`config.mk`:
```
export PLATFORM = asap7
export DESIGN_NAME = imem_loader
export DESIGN_NICKNAME = d
export VERILOG_FILES = /design/src/rtl/imem_loader.sv
export SDC_FILE = /design/constraint.sdc
export NUM_CORES = 1
export LEC_CHECK = 0
export ABC_AREA = 1
export BUFFER_PORTS_ARGS = -buffer_cell BUFx2_ASAP7_75t_R
export CAP_MARGIN = 5
export CORE_ASPECT_RATIO = 2
export CORE_MARGIN = 1
export CORE_UTILIZATION = 45
export CORNER = TC
export CTS_CLUSTER_SIZE = 12
export DETAILED_ROUTE_END_ITERATION = 10
export GPL_TIMING_DRIVEN = 0
export HOLD_SLACK_MARGIN = 2.0
export PLACE_DENSITY = 0.63
export SYNTH_ARGS = -nofsm -noshare
export SYNTH_HDL_FRONTEND = slang
export SYNTH_SLANG_ARGS = --single-unit
```
`constraint.sdc`:
```
# times in ps, capacitances in fF
create_clock -name clk -period 1500 [get_ports clk]
set_input_delay 75 -clock clk [delete_from_list [all_inputs] [get_ports clk]]
set_output_delay 75 -clock clk [all_outputs]
set_load 0.5 [all_outputs]
```
`src/rtl/imem_loader.sv`:
```
`default_nettype none
// ============================================================================
// Module   : imem_loader
// Purpose  : Unpacks a framed UART byte stream into 32-bit instruction RAM
//            writes and holds the CPU in reset until a verified image exists.
// Revision : 1.0
// ============================================================================
module imem_loader #(
    parameter int         MAX_WORDS      = 256,
    parameter logic [7:0] MAGIC          = 8'hA5,
    parameter int         TIMEOUT_CYCLES = 50000
) (
    input  logic        clk,
    input  logic        reset,
    input  logic [7:0]  rx_data,
    input  logic        rx_valid,
    input  logic        reload,
    output logic        wr_en,
    output logic [31:0] wr_addr,
    output logic [31:0] wr_data,
    output logic        cpu_hold,
    output logic        done,
    output logic        error,
    output logic [15:0] word_count
);

    localparam int TW = $clog2(TIMEOUT_CYCLES + 1);

    typedef enum logic [2:0] {
        S_IDLE, S_LEN_HI, S_LEN_LO, S_DATA, S_CHK, S_DONE, S_ERR
    } state_t;

    state_t        r_state, w_next;
    logic [TW-1:0] r_tmo;
    logic [7:0]    r_len_hi, r_chk, r_word_idx;
    logic [15:0]   r_len;
    logic [1:0]    r_byte_idx;
    logic [23:0]   r_asm;

    logic          w_timed, w_tmo_hit, w_len_bad, w_word_done, w_last_word;
    logic          w_start, w_reload;
    logic [15:0]   w_len;

    assign w_len       = {r_len_hi, rx_data};
    assign w_len_bad   = (w_len == 16'd0) || (w_len > 16'(MAX_WORDS));
    assign w_timed     = (r_state == S_LEN_HI) || (r_state == S_LEN_LO) ||
                         (r_state == S_DATA)   || (r_state == S_CHK);
    assign w_tmo_hit   = w_timed && !rx_valid && (r_tmo == TW'(TIMEOUT_CYCLES - 1));
    assign w_word_done = (r_state == S_DATA) && rx_valid && (r_byte_idx == 2'd3);
    assign w_last_word = ((word_count + 16'd1) == r_len);
    assign w_reload    = reload && ((r_state == S_DONE) || (r_state == S_ERR));
    // reload beats a simultaneous byte, so a MAGIC arriving with it is dropped
    assign w_start     = rx_valid && (rx_data == MAGIC) &&
                         ((r_state == S_IDLE) || ((r_state == S_ERR) && !reload));

    always_ff @(posedge clk or posedge reset) begin
        if (reset) r_state <= S_IDLE;
        else       r_state <= w_next;
    end

    always_comb begin
        w_next = r_state;
        unique case (r_state)
            S_IDLE:   if (w_start) w_next = S_LEN_HI;
            S_LEN_HI: if (rx_valid) w_next = S_LEN_LO;
                      else if (w_tmo_hit) w_next = S_ERR;
            S_LEN_LO: if (rx_valid) w_next = w_len_bad ? S_ERR : S_DATA;
                      else if (w_tmo_hit) w_next = S_ERR;
            S_DATA:   if (w_word_done && w_last_word) w_next = S_CHK;
                      else if (w_tmo_hit) w_next = S_ERR;
            S_CHK:    if (rx_valid) w_next = (rx_data == r_chk) ? S_DONE : S_ERR;
                      else if (w_tmo_hit) w_next = S_ERR;
            S_DONE:   if (w_reload) w_next = S_IDLE;
            S_ERR:    if (w_reload) w_next = S_IDLE;
                      else if (w_start) w_next = S_LEN_HI;
            default:  w_next = S_IDLE;
        endcase
    end

    always_ff @(posedge clk or posedge reset) begin
        if (reset) begin
            wr_en      <= 1'b0;
            wr_addr    <= 32'd0;
            wr_data    <= 32'd0;
            cpu_hold   <= 1'b1;
            done       <= 1'b0;
            error      <= 1'b0;
            word_count <= 16'd0;
            r_tmo      <= '0;
            r_len_hi   <= 8'd0;
            r_len      <= 16'd0;
            r_chk      <= 8'd0;
            r_word_idx <= 8'd0;
            r_byte_idx <= 2'd0;
            r_asm      <= 24'd0;
        end else begin
            wr_en    <= 1'b0;
            done     <= (w_next == S_DONE);
            error    <= (w_next == S_ERR);
            cpu_hold <= (w_next != S_DONE);

            // counter stays 0 outside the framed states and restarts on every byte
            if (w_timed && !rx_valid && !w_tmo_hit) r_tmo <= r_tmo + TW'(1);
            else                                    r_tmo <= '0;

            if (w_reload) word_count <= 16'd0;

            if (w_start) begin
                r_chk      <= 8'd0;
                r_byte_idx <= 2'd0;
                r_word_idx <= 8'd0;
                word_count <= 16'd0;
            end

            if (rx_valid) begin
                unique case (r_state)
                    S_LEN_HI: begin
                        r_len_hi <= rx_data;
                        r_chk    <= r_chk ^ rx_data;
                    end
                    S_LEN_LO: begin
                        r_len <= w_len;
                        r_chk <= r_chk ^ rx_data;
                    end
                    S_DATA: begin
                        r_chk      <= r_chk ^ rx_data;
                        r_byte_idx <= r_byte_idx + 2'd1;
                        r_asm      <= {r_asm[15:0], rx_data};
                        if (r_byte_idx == 2'd3) begin
                            wr_en      <= 1'b1;
                            wr_addr    <= {22'd0, r_word_idx, 2'b00};
                            wr_data    <= {r_asm, rx_data};
                            r_word_idx <= r_word_idx + 8'd1;
                            word_count <= word_count + 16'd1;
                        end
                    end
                    default: ;
                endcase
            end
        end
    end

endmodule
`default_nettype wire

```
==> qor.txt <==
status: complete, no violations
Avg WL per Cell: 1.86 µm
Mean Syn Cell Area: 0.138 µm²
initial cell density of the core: 45.6%
Worst-path clk slew: 13 ps
worst-case vdd ir drop: 1.71 mV
critical path required time: 1556 ps
Critical Path Fanout Max: 10
slew at the pin closest to its max-slew limit: 96.7 ps
Reg2Reg Capture Point: word_count[8]
WL M4: 149 µm
fin area: 142 µm²
area leader, netlist: DFFASRHQNx1
Post-DP Area: 134 µm²
fraction of final layout cells sized beyond drive strength 1: 21.1%
register bit count reported by yosys: 145
Place WS: 1102 ps
Setup violations, final: 0
Area contributors post-synth: DFFASRHQNx1, NOR2x1, AO21x1, INVx1, NAND2x1
Crit Path Class: flip-flop to flip-flop
final hold violation count: 0
Clock Latency Late Sink: 81 ps
global-route wire length before repair: 3740 µm
RSZ-0062 raised after global routing: false
ANT cells: 0
Routed Antenna Nets: 0
FF-to-FF setup slack: 1098 ps
# Post-CTS Setup Buffers: 0
Synth Instances: 837
DRT Pass-1 Iters: 3
register area share after synthesis: 47.7%
initial drt markers: 142
Chip Width: 13.3 µm
DR DRC count: 0
Final WS setup: 1098 ps
Pwr Total: 0.346 mW
CP Capture Type: flip-flop
Leak Pwr: 109 nW
Sequential Area: 55.0 µm²
die height: 24.6 µm
clock sink count: 145
Fin Setup TNS: 0 ps
final worst-path cycle share: 26.8%
grt total ovfl: 0
PostCTS Resize Cnt: 0
largest net degree at the start of global routing: 44
power density cells: 2440 mW/mm²
maximum clock path buffer count: 2
Ports: 96
final wirelength: 2380 µm
DP Wirelength: 1870 µm
area occupied by multi-input gates: 49.8 µm²
row count: 83
Tightest Hold Check Type: primary input to async pin
Netlist cell types: 36
vias: 7718
H-Tree Depth: 4
P&R area growth vs syn: 23.0%
worst reg-to-reg path cell count: 10
Worst Path Arrival: 458 ps
number of global-route vias before repair: 7277
GR Util All Layers: 9.09%
vias per cell: 6.05
Max-Cap Viols: 0
post-synth top area share: 47.7%
Hold Buf Count CTS: 0
Startpoint Class: flip-flop
M2 wire length: 777 µm
CTS Root Cell: BUFx8
Finished Layout Cells: 1276
Slew Limit Fails: 0
CTS tree: built
Synthesis Warnings: 1
Final #Nets: 1109
CTS Buf Count: 17
I/O Buffers: 71
fmax: 2490 MHz
top post-synthesis cells by count: DFFASRHQNx1, INVx1, NOR2x1
Reg2Reg Launch Point: r_state[1]
predominant post-synthesis flop cell: DFFASRHQNx1
most common cell in the netlist: DFFASRHQNx1
Setup Skew: 8.59 ps
post-route minimum period: 402 ps
Async SR Flop Fraction: 100%
placed cells: 1244
GP Congestion: 0.548
CORE AREA: 253 µm²
filler cell count: 1398
Worst slew margin: 69.8%
M3 wire length: 1390 µm
Netlist Area Pre-Place: 115 µm²
die footprint: 328 µm²
==> stage by stage <==
| stage | hold slack (ps) | util [%] |
|---|---|---|
| 2_1_floorplan | 59.7 | - |
| 3_3_place_gp | 61.9 | 52.5 |
| 3_5_place_dp | 65.1 | 52.9 |
| 4_1_cts | 9.93 | 56.1 |
| 5_1_grt | 8.31 | 56.1 |
| 6_report | 10.6 | 56.1 |
==> report_power, final <==
part / switching (mW) / leakage [nW] / internal (mW)
Clock: 0.0590 / 10.3 / 0.0814
Sequential: 0.0126 / 23.7 / 0.108
Combinational: 0.0472 / 75.3 / 0.0379
==> area by class of cell <==
cell class                 instances  area share (%)
tie                              169            5.21
tap                              166            3.41
buffer                            50            2.82
clock inverter                    15            1.84
sequential                       145            38.8
timing repair buffer              74            4.49
inverter                         146            4.59
multi-input combinational        494            35.1
clock buffer                      17            3.74
==> worst max-delay path by stage <==
stage / cells after the start / startpoint / end
2_1_floorplan: 1 / reset / cpu_hold
3_3_place_gp: 2 / reset / cpu_hold
3_5_place_dp: 10 / r_state[1] / word_count[14]
4_1_cts: 10 / r_state[1] / word_count[14]
5_1_grt: 10 / r_state[1] / word_count[14]
6_report: 10 / r_state[1] / word_count[8]
==> registers in the layout (all words and copies together) (netlist names) <==
register,flops
r_tmo,16
r_word_idx,8
cpu_hold,1
wr_addr,8
r_chk,8
wr_en,1
error,1
word_count,16
r_len_hi,8
r_byte_idx,2
r_asm,24
r_len,16
r_state,3
wr_data,32
done,1
==> cells by family (layout without fill, tap and decap cells) <==
kind of cell              after synthesis  count (layout)  synth area share, %
DFF                                   145             145                 47.7
AOI/OAI and AO/OA                     172             172                 14.8
other                                   2             169               0.0758
xor gates and xnor gates               20              20                 2.79
buffers and inverters                 196             302                 9.06
and+or+nand+nor                       302             302                 25.6
==> worst max-delay path, cell delays in order (launching register included) <==
cell and delay, ps:
DFFASRHQNx1 78, INVx1 24, AND2x4 28, NAND2x1 15, NOR2x1 22, AO21x1 33, AND3x2 31, INVx2 24
AND3x1 48, BUFx2 41, AO22x1 27
==> routing by layer <==
| layer | part of all wire (%) | GRT usage (%) |
|---|---|---|
| M2 | 33 | 16.9 |
| M3 | 58 | 21.8 |
| M4 | 6.3 | 2.68 |
| M5 | 2.4 | 2.48 |
| M6 | 0 | 0 |
| M7 | 0 | 0 |
==> cells in the final DEF (no fill, tap or decap), types with 5 or more instances in the layout <==
cell and n:
AND2x2 17, AND3x1 42, AO21x1 101, AO22x1 7, AO32x1 8, AOI21x1 19
BUFx16f 17, BUFx2 115, DFFASRHQNx1 145, INVx1 140, INVx2 5, NAND2x1 50
NAND2x2 8, NAND3x1 8, NOR2x1 128, NOR2x2 10, NOR3x1 10, OA21x2 10
OAI21x1 26, OR3x1 11, OR4x1 5, TIEHIx1 145, TIELOx1 24, XOR2x2 15
(Power assumes the default switching activity.)
